$ cat src/rtl/led_event_blinker.sv
// Turns 1-clk event strobes into LED blinks of fixed on/off length.
// Events that arrive during a blink wait in a saturating queue and are replayed one per blink.
module led_event_blinker #(
  parameter int ON_CYCLES  = 4,
  parameter int OFF_CYCLES = 2,
  parameter int CNT_W      = 24,
  parameter int PEND_W     = 2
) (
  input  logic              clk,
  input  logic              rst_p,
  input  logic              evt_in,
  input  logic              clear,
  output logic              led_out,
  output logic              busy,
  output logic [PEND_W-1:0] pending,
  output logic              overflow
);

  typedef enum logic [1:0] {
    IDLE = 2'd0,
    ON   = 2'd1,
    GAP  = 2'd2
  } state_t;

  localparam logic [PEND_W-1:0] PEND_MAX = {PEND_W{1'b1}};
  localparam logic [CNT_W-1:0]  ON_LAST  = CNT_W'(ON_CYCLES - 1);
  localparam logic [CNT_W-1:0]  OFF_LAST = CNT_W'(OFF_CYCLES - 1);

  state_t            state, state_n;
  logic [CNT_W-1:0]  timer, timer_n;
  logic [PEND_W-1:0] pend_n;
  logic              led_n, ovf_n, busy_n;
  logic              dequeue, accept, drop;

  // Next-state, queue and flag computation; everything below is registered.
  always_comb begin
    dequeue = 1'b0;
    case (state)
      IDLE:    dequeue = (pending != {PEND_W{1'b0}});
      GAP:     dequeue = (timer == OFF_LAST) && (pending != {PEND_W{1'b0}});
      default: dequeue = 1'b0;
    endcase

    // A dequeue on the same edge frees a slot, so a full queue can still accept.
    accept  = evt_in && ((pending != PEND_MAX) || dequeue);
    drop    = evt_in && !accept;

    state_n = state;
    timer_n = timer;
    led_n   = led_out;
    pend_n  = pending;
    ovf_n   = overflow;

    if (clear) begin
      state_n = IDLE;
      timer_n = {CNT_W{1'b0}};
      led_n   = 1'b0;
      pend_n  = {PEND_W{1'b0}};
      ovf_n   = 1'b0;
    end else begin
      case (state)
        IDLE: begin
          timer_n = {CNT_W{1'b0}};
          if (dequeue) begin
            state_n = ON;
            led_n   = 1'b1;
          end else begin
            state_n = IDLE;
            led_n   = 1'b0;
          end
        end
        ON: begin
          if (timer == ON_LAST) begin
            state_n = GAP;
            timer_n = {CNT_W{1'b0}};
            led_n   = 1'b0;
          end else begin
            timer_n = timer + CNT_W'(1);
            led_n   = 1'b1;
          end
        end
        GAP: begin
          if (timer == OFF_LAST) begin
            timer_n = {CNT_W{1'b0}};
            if (dequeue) begin
              state_n = ON;
              led_n   = 1'b1;
            end else begin
              state_n = IDLE;
              led_n   = 1'b0;
            end
          end else begin
            timer_n = timer + CNT_W'(1);
            led_n   = 1'b0;
          end
        end
        default: begin
          state_n = IDLE;
          timer_n = {CNT_W{1'b0}};
          led_n   = 1'b0;
        end
      endcase

      case ({accept, dequeue})
        2'b10:   pend_n = pending + PEND_W'(1);
        2'b01:   pend_n = pending - PEND_W'(1);
        default: pend_n = pending;
      endcase

      ovf_n = overflow | drop;
    end

    busy_n = (state_n != IDLE) || (pend_n != {PEND_W{1'b0}});
  end

  // State, timer and all outputs; reset forces the LED low without waiting for an edge.
  always_ff @(posedge clk or posedge rst_p) begin
    if (rst_p) begin
      state    <= IDLE;
      timer    <= {CNT_W{1'b0}};
      pending  <= {PEND_W{1'b0}};
      led_out  <= 1'b0;
      busy     <= 1'b0;
      overflow <= 1'b0;
    end else begin
      state    <= state_n;
      timer    <= timer_n;
      pending  <= pend_n;
      led_out  <= led_n;
      busy     <= busy_n;
      overflow <= ovf_n;
    end
  end

endmodule

$ cat config.mk
export PLATFORM = asap7
export DESIGN_NAME = led_event_blinker
export DESIGN_NICKNAME = d
export VERILOG_FILES = /design/src/rtl/led_event_blinker.sv
export SDC_FILE = /design/constraint.sdc
export NUM_CORES = 1
export LEC_CHECK = 0
export BUFFER_PORTS_ARGS = -buffer_cell BUFx2_ASAP7_75t_R
export CAP_MARGIN = 10
export CORE_MARGIN = 1.5
export CORE_UTILIZATION = 50
export CORNER = TC
export CTS_BUF_LIST = BUFx16f_ASAP7_75t_R
export DETAILED_ROUTE_END_ITERATION = 8
export MAX_ROUTING_LAYER = M5
export PLACE_DENSITY_LB_ADDON = 0.12
export SYNTH_ARGS = -nofsm -noshare
export SYNTH_HDL_FRONTEND = slang
export SYNTH_SLANG_ARGS = --single-unit
export TNS_END_PERCENT = 5
$ cat constraint.sdc
# times in ps, capacitances in fF
create_clock -name clk -period 360 [get_ports clk]
set_input_delay 72 -clock clk [delete_from_list [all_inputs] [get_ports clk]]
set_output_delay 72 -clock clk [all_outputs]
set_load 2 [all_outputs]
Word-level counts from Yosys, hierarchy flattened --
Cells that the tools add are included.
Cells by class: reduce and logical (&&, ||, !) cells 10, bitwise operators 1, muxes and demuxes 18, equal/unequal tests 7, add/subtract/negate cells 3
Operators with widths (count):
- 2-to-1 mux 24 bit | 3
- case mux 24 bit (2 select lines) | 1
- adder 24 x 1 -> 24 bit, second input constant | 1
- == test 24 x 1 -> 1 bit, second input constant | 1
- == test 24 x 2 -> 1 bit, second input constant | 1
- 2-to-1 mux 2 bit | 4
- 2-to-1 mux 1 bit | 6
- case mux 2 bit (3 select lines) | 1
- nonzero test 2 bit | 3
- == test 2 x 1 -> 1 bit, second input constant | 2
- == test 2 bit, second input constant | 2
- case mux 2 bit (2 select lines) | 1
- logical AND 1 bit | 3
- case mux 1 bit (3 select lines) | 1
- adder 2 x 1 -> 2 bit, second input constant | 1
- zero test 2 bit | 1
- logical OR 1 bit | 2
- inequality test 2 bit, second input constant | 1
- case mux 1 bit (2 select lines) | 1
- subtractor 2 x 1 -> 2 bit, second input constant | 1
- zero test 1 bit | 1
- OR 1 bit | 1
Storage, ports and cells: word-level logic and storage cells 45, register bits 31, output and inout port bits 5

Depth between registers and ports, before layout --
Gate-level depths: netlist of the first run.
depth in word-level cells 10, mapped depth 7, mapped depth without buffers 6

Least setup slack after synthesis of the first run --
OpenSTA, ideal clock, no wires.
path type flip-flop to flip-flop, start point register timer[0], end point register timer[23], slack 12.3 ps, path buffers 1, cell stages (with the launch flop) 8, arrival 329.2 ps, data required time 341.5 ps, cell sequence DFFASRHQNx1 OR4x1 OR3x1 BUFx6f OR4x1 OR4x1 XOR2x2 AND2x4
Between the ends: longest elaborated chain between the ends 4
RTL lines:
- from (decl) | line 30 | logic [CNT_W-1:0] timer, timer_n;
- from (signal assigned) | line 120 | timer <= {CNT_W{1'b0}};
- from (signal assigned) | line 127 | timer <= timer_n;
- adder 24 x 1 -> 24 bit, or another cell as far along | line 78, 93
- 2-to-1 mux 24 bit, on equally long branches | line 83, 73
- case mux 24 bit (2 select lines) (*) | line 61 | case (state)
- 2-to-1 mux 24 bit (*) | line 54 | if (clear) begin
- via timer_n[23] | line 30
Mark *: on every way through the listed nets, which the timed path passes. The rest lies on a longest branch.

Final worst setup path of the first run --
start point register timer[10], end point register timer[23]
Same word-level chain as after synthesis.

==> impl_metrics.toml, run 1 <==
[routing]
wire_per_inst_um = 1.50
wl_m2_um = 138
drt_iter0_drc = 12
m3_length_um = 196
viasPerCell = 6.21
drcViolationCount = 0
wl_m4_um = 26
via_count = 1533
antenna_left = 0
wirelength_um = 371
drt_pre_antenna_iters = 3

[clock_tree]
ctsRootBufferMaster = "BUFx16f"
cts_resized = 0
cts_sinks = 30
cts_buffers = 5
post-cts-setup-buffer-count = 0
tritoncts = "built"
cts_hold_buffers = 0
clkTransAtPathRegs_ps = 10
clockBufferDepth = 2
clock_latency_ps = 40
cts_max_level = 2

[die]
pin_count = 9
die_h_um = 9.75
dieArea_sq_um = 95.0
core.rowCount = 24
die-width_um = 9.75
start_util = 0.525
coreArea_sq_um = 43.4

[placed_design]
port_buffers = 8
gp_congestion = 0.527
dp_hpwl_um = 271

[power]
power_w = 0.000247
peakVddDrop_mv = 3.07
leakagePower_nw = 21.1
powerDensity_nw_per_um2 = 8860

[min_path]
hold_path.class = "in -> async"

[outcome]
outcome = "finished, final reports clean"

[grt]
grt_pass1_vias = 1412
grt_max_degree = 31
grt_pass1_wl_um = 624
grt_usage = 0.0652
gr-total-overflow = 0

[final_layout]
utilization = 0.643
final_cell_mix = "DFFASRHQNx1 (30), TIEHIx1 (30), AND3x1 (20)"
antenna_cells = 0
layout-drive-gt1-share = 0.261
fill_cells = 246
nets = 203
syn_to_final_growth_pct = 22.6

[critical_path]
arrival_ps = 358
crit_required_ps = 383
cp_max_fo = 5
start_kind = "register"
reg2reg_from = "timer[10]$_DFF_PP0_"
cp-startpoint = "timer[10]$_DFF_PP0_"
critPathCaptureType = "register"
worst-setup-path-type = "reg -> reg"

[synth]
synth_cell_type_count = 24
synth_area_sq_um = 22.8
yosysSeqAreaShare = 0.500
synth-seq-cells = 30
syn_inst = 153
syn_avg_cell_area_sq_um = 0.149
yosysWarnings = 1

[timing]
setup_viol = 0
skew_ps = 2.34
finalSetupTns_ps = 0
hold_violations = 0
period_minus_slack_ps = 336
fmaxAchievable_mhz = 2980
rsz0062_at_grt = "no"
drv_slew = 0
finalCritPeriodShare = 0.933
slew_headroom = 0.719
fin_worst_hold_slack_ps = 68.9
tightestPinTransition_ps = 90.0

[run]
drv_cap = 0
## final timing paths
kind                                            end  slack (ps)  cells after the start
worst max-delay path            timer[23]$_DFF_PP0_          24                      6
worst min-delay path            timer[21]$_DFF_PP0_          69                      3
worst max register to register  timer[23]$_DFF_PP0_          24                      6
worst min register to register   timer[8]$_DFF_PP0_          74                      2
max in group asynchronous        timer[1]$_DFF_PP0_         266                      3
min in group clk                 timer[8]$_DFF_PP0_          74                      2
## per-stage QoR
step                      worst slack (ps)  std cells  cell area, sq um
after floorplan                       12.3        182              24.0
after global placement                31.8        240              26.2
after detailed placement              27.0        240              26.2
after CTS                             26.0        247              27.9
after global routing                  16.6        247              27.9
final                                 24.3        247              27.9
## synthesized netlist by cell type
cell type / count / area [sq um]
AO21x1: 3 / 0.262
AND2x2: 9 / 0.787
TIEHIx1: 1 / 0.0437
BUFx6f: 1 / 0.146
AO31x2: 1 / 0.233
NOR2x1: 6 / 0.525
AOI21x1: 3 / 0.350
AND4x1: 8 / 0.816
DFFASRHQNx1: 30 / 11.4
XOR2x2: 4 / 0.642
OAI22x1: 1 / 0.146
BUFx2: 3 / 0.219
INVx1: 12 / 0.525
NAND2x1: 15 / 1.31
OAI21x1: 3 / 0.350
XNOR2x2: 1 / 0.160
AND3x1: 20 / 1.75
OR5x1: 1 / 0.117
OA211x2: 2 / 0.233
AND2x4: 1 / 0.146
OR4x1: 5 / 0.510
OA21x2: 7 / 0.714
OR3x1: 10 / 0.875
OR2x2: 6 / 0.525
## per-layer routing
metal	global-route usage	share of wire	vias up
M4	0.0197	0.070	12
M7	-	0	-
M5	0.0165	0.024	0
M2	0.103	0.37	864
M1	-	-	585
M6	-	0	0
M3	0.104	0.53	72
## logic make-up after synthesis
kind of cell	share of synthesized area
AOI/OAI and AO/OA	0.101
xor gates and xnor gates	0.0352
buffers and inverters	0.0391
DFF	0.500
other	0.00192
and+or+nand+nor	0.324
## critical path, cell delays in order (launching register included)
cell and delay (ps):
DFFASRHQNx1 69, OR2x2 32, OR5x1 61, OR4x1 57, OR4x1 45, XOR2x2 36
AND2x4 18
## final cells by class
cell class	instances	area [sq um]	share of cell area
Sequential cell	30	11.4	0.408
Multi-Input combinational cell	106	10.5	0.375
Clock buffer	5	1.60	0.0575
Tap cell	48	1.40	0.0502
Tie cell	30	1.31	0.0470
Timing Repair Buffer	14	1.11	0.0397
Inverter	12	0.525	0.0188
Clock inverter	2	0.117	0.00418
## registers in the layout (all words and copies together) (netlist names)
register / count
state: 1
overflow: 1
timer: 24
busy: 1
led_out: 1
pending: 2
## power breakdown
part	internal (W)	total, W	leakage (nW)	switching [W]
Combinational	0.0000169	0.0000407	14.1	0.0000237
Clock	0.0000970	0.000140	2.66	0.0000433
Sequential	0.0000618	0.0000662	4.29	0.00000435
Total	0.000176	0.000247	21.1	0.0000714
No activity file was read; power rests on OpenSTA's default activity.
==> inputs of run 2 (changes only) <==
--- a/config.mk
+++ b/config.mk
@@ -9,3 +9,3 @@
 export CAP_MARGIN = 10
-export CORE_MARGIN = 1.5
+export CORE_MARGIN = 2
 export CORE_UTILIZATION = 50
@@ -13,2 +13,3 @@
 export CTS_BUF_LIST = BUFx16f_ASAP7_75t_R
+export CTS_CLUSTER_DIAMETER = 30
 export DETAILED_ROUTE_END_ITERATION = 8
--- a/constraint.sdc
+++ b/constraint.sdc
@@ -4,2 +4,2 @@
 set_output_delay 72 -clock clk [all_outputs]
-set_load 2 [all_outputs]
+set_load 0.5 [all_outputs]
==> run 2 against run 1 <==
  * Clock-buffer cell count did not move
  * First-iteration DRC count grew to 3.5 times the previous value
  * Critical path depth unchanged
  * Highest routed layer unchanged
  * Largest cell class unchanged
  * Sequential share of layout area down 0.11 points
  * Largest power group unchanged
==> impl_metrics.toml, run 2 (synthesis gave the netlist of run 1 again) <==
[power]
peakVddDrop_mv = 3.62
leakagePower_nw = 21.2
power_w = 0.000249
powerDensity_nw_per_um2 = 8910

[clock_tree]
cts_max_level = 2
ctsRootBufferMaster = "BUFx16f"
clockBufferDepth = 2
cts_hold_buffers = 0
cts_buffers = 5
clock_latency_ps = 40
cts_sinks = 30
post-cts-setup-buffer-count = 0
tritoncts = "built"
cts_resized = 0
clkTransAtPathRegs_ps = 10

[die]
pin_count = 9
die-width_um = 10.7
core.rowCount = 24
die_h_um = 10.7
coreArea_sq_um = 43.0
dieArea_sq_um = 115
start_util = 0.529

[final_layout]
final_cell_mix = "DFFASRHQNx1 (30), TIEHIx1 (30), AND3x1 (20)"
reg_top3 = "timer (24), pending (2)"
layout-drive-gt1-share = 0.265
fill_cells = 236
syn_to_final_growth_pct = 22.9
top_register = "timer"
antenna_cells = 0
nets = 203
largest_reg_flops = 24

[grt]
grt_max_degree = 31
grt_usage = 0.0555
gr-total-overflow = 0
grt_pass1_vias = 1413
grt_pass1_wl_um = 627

[critical_path]
worst-setup-path-type = "reg -> reg"
start_kind = "register"
cpMaxStageDelayCell = "DFFASRHQNx1"
arrival_ps = 357
path_cells = "OR2x2 > OR5x1 > OR4x1 > OR4x1 > XOR2x2 > AND2x4"
rrSetupSlack_ps = 26
slowest_delay_ps = 69
crit_required_ps = 383
cpMostUsedCell = "OR4x1"
critPathCaptureType = "register"
cp_max_fo = 5

[timing]
setup_viol = 0
drv_slew = 0
skew_ps = 2.47
finalCritPeriodShare = 0.926
rsz0062_at_grt = "no"
fmaxAchievable_mhz = 3000
hold_violations = 0
slew_headroom = 0.720
fin_worst_hold_slack_ps = 67.3
finalSetupTns_ps = 0
period_minus_slack_ps = 334
tightestPinTransition_ps = 89.5

[routing]
drt_iter0_drc = 42
viasPerCell = 6.07
wire_per_inst_um = 1.49
via_count = 1506
drcViolationCount = 0
drt_pre_antenna_iters = 2
wirelength_um = 370
antenna_left = 0

[placed_design]
port_buffers = 8
dp_hpwl_um = 276
gp_congestion = 0.560

[run]
drv_cap = 0

[min_path]
hold_path.class = "in -> async"

[outcome]
outcome = "finished, final reports clean"
-- run 2: cell type report --
type,count,area (sq um),share of cell area
tie cells,30,1.31,0.0469
inverters,12,0.525,0.0188
clock buffers,5,1.60,0.0574
multi-input cells,106,10.5,0.374
flip-flops and latches,30,11.4,0.407
clock inverters,3,0.190,0.00678
well taps,48,1.40,0.0501
repair buffers,14,1.11,0.0396
-- run 2: worst max-delay path: cells and delay by family (launching register included) --
kind                      cells  cell delay (ps)
xor gates and xnor gates      1               36
and+or+nand+nor               5              211
DFF                           1               69
-- run 2: power breakdown --
group	switching (W)	internal [W]
combinational	0.0000224	0.0000169
clock	0.0000459	0.0000980
sequential	0.00000422	0.0000618
total	0.0000725	0.000177
-- run 2: stage by stage --
| stage | area [sq um] | std cells | util | setup WS (ps) |
|---|---|---|---|---|
| 6_report | 28.0 | 248 | 0.650 | 26.5 |
| 2_1_floorplan | 24.0 | 182 | - | 12.3 |
| 3_5_place_dp | 26.2 | 240 | 0.608 | 27.8 |
| 3_3_place_gp | 26.2 | 240 | 0.608 | 31.8 |
| 4_1_cts | 28.0 | 248 | 0.650 | 26.1 |
| 5_1_grt | 28.0 | 248 | 0.650 | 17.5 |
-- run 2: per-layer routing --
layer	global-route usage	vias to the layer above	wire [um]
M7	-	-	0
M3	0.0837	63	187
M5	0.0183	0	14
M1	-	586	-
M4	0.0178	11	24
M6	-	0	0
M2	0.0883	846	144
-- run 2: worst paths after layout --
kind	start	end	cells past startpoint
worst max-delay path	timer[10]$_DFF_PP0_	timer[23]$_DFF_PP0_	6
worst min-delay path	rst_p	timer[17]$_DFF_PP0_	3
worst max register to register	timer[10]$_DFF_PP0_	timer[23]$_DFF_PP0_	6
worst min register to register	timer[8]$_DFF_PP0_	timer[8]$_DFF_PP0_	2
max in group asynchronous	rst_p	timer[11]$_DFF_PP0_	3
min in group clk	clear	state[1]$_DFF_PP0_	3
==> inputs of run 3 (changes only) <==
- CORE_UTILIZATION: 50 -> 45
- SLEW_MARGIN: not set -> 20
==> run 3 against run 2 <==
  * Combinational power about the same
  * Clock power about the same
  * Fmax is essentially flat
  * Sequential cell count unchanged
  * Global-route usage is 0.19 points lower
  * Critical path type unchanged
  * Critical endpoint unchanged
  * Largest power group unchanged
==> impl_metrics.toml, run 3 (synthesis gave the netlist of run 1 again) <==
[grt]
grt_usage = 0.0536
grt_pass1_vias = 1444
grt_pass1_wl_um = 648
gr-total-overflow = 0
grt_max_degree = 31

[timing]
drv_slew = 0
skew_ps = 2.28
hold_violations = 0
slew_headroom = 0.712
tightestPinTransition_ps = 92.2
rsz0062_at_grt = "no"
period_minus_slack_ps = 334
fmaxAchievable_mhz = 3000
fin_ws_ps = 26.3
setup_viol = 0
finalCritPeriodShare = 0.927
fin_worst_hold_slack_ps = 67.5
finalSetupTns_ps = 0

[clock_tree]
post-cts-setup-buffer-count = 0
cts_buffers = 5
clockBufferDepth = 2
ctsRootBufferMaster = "BUFx16f"
clock_latency_ps = 40
cts_resized = 0
clkTransAtPathRegs_ps = 9
tritoncts = "built"
cts_max_level = 2
cts_hold_buffers = 0
cts_sinks = 30

[final_layout]
layout-drive-gt1-share = 0.265
antenna_cells = 0
nets = 203
reg_top3 = "timer (24), pending (2)"
largest_reg_flops = 24
utilization = 0.591
final_cell_mix = "DFFASRHQNx1 (30), TIEHIx1 (30), AND3x1 (20)"
top_register = "timer"
syn_to_final_growth_pct = 23.1

[outcome]
outcome = "finished, final reports clean"

[power]
powerDensity_nw_per_um2 = 8880
peakVddDrop_mv = 2.43
leakagePower_nw = 21.1
power_w = 0.000249

[placed_design]
port_buffers = 8
gp_congestion = 0.609
pre_cts_ws_ps = 29.8
dp_hpwl_um = 277

[routing]
drt_pre_antenna_iters = 2
viasPerCell = 6.13
antenna_left = 0
drcViolationCount = 0
m3_length_um = 192
drt_iter0_drc = 35
wl_m4_um = 26
wirelength_um = 384
wire_per_inst_um = 1.54
wl_m2_um = 148
via_count = 1533

[die]
coreArea_sq_um = 47.4
start_util = 0.480
die-width_um = 11.1
die_h_um = 11.1
core.rowCount = 25
pin_count = 9
dieArea_sq_um = 123

[critical_path]
crit_required_ps = 382
worst-setup-path-type = "reg -> reg"
cp-startpoint = "timer[10]$_DFF_PP0_"
start_kind = "register"
reg2reg_from = "timer[10]$_DFF_PP0_"
cpMaxStageDelayCell = "DFFASRHQNx1"
cpMostUsedCell = "OR4x1"
cp_max_fo = 5
arrival_ps = 356
slowest_delay_ps = 68
path_cells = "OR2x2 > OR5x1 > OR4x1 > OR4x1 > XOR2x2 > AND2x4"
critPathCaptureType = "register"

[run]
drv_cap = 0

[min_path]
hold_path.class = "in -> async"
-- run 3: worst max-delay path: cells and delay by family (launching register included) --
family	cells	cell delay [ps]
DFF	1	68
xor gates and xnor gates	1	36
and+or+nand+nor	5	211
-- run 3: worst paths after layout --
path	to	slack (ps)	cells after the start
max	timer[23]$_DFF_PP0_	26	6
min	timer[16]$_DFF_PP0_	68	3
max reg2reg	timer[23]$_DFF_PP0_	26	6
min reg2reg	timer[8]$_DFF_PP0_	74	2
max in group asynchronous	state[1]$_DFF_PP0_	266	3
min in group clk	timer[8]$_DFF_PP0_	74	2
-- run 3: area by class of cell --
cell class,instances,area (sq um)
multi-input combinational,106,10.5
timing repair buffer,14,1.11
inverter,12,0.525
tap,50,1.46
clock inverter,3,0.175
fill,242,19.4
clock buffer,5,1.60
tie,30,1.31
sequential,30,11.4
-- run 3: routing by layer --
| metal | vias to the layer above | track usage | part of all wire |
|---|---|---|---|
| M5 | 0 | 0.0211 | 0.042 |
| M1 | 586 | - | - |
| M3 | 62 | 0.0799 | 0.50 |
| M6 | 0 | - | 0 |
| M4 | 13 | 0.0176 | 0.068 |
| M7 | - | - | 0 |
| M2 | 872 | 0.0828 | 0.39 |
-- run 3: power by group --
part	switching (W)	internal [W]	total, W
registers	0.00000427	0.0000618	0.0000661
logic	0.0000224	0.0000169	0.0000393
clock network	0.0000457	0.0000977	0.000143
total	0.0000724	0.000176	0.000249
-- run 3: metrics by stage --
step / cells / area [sq um]
after CTS: 250 / 28.0
after floorplan: 182 / 24.0
after global routing: 250 / 28.0
final: 250 / 28.0
after global placement: 242 / 26.2
after detailed placement: 242 / 26.2
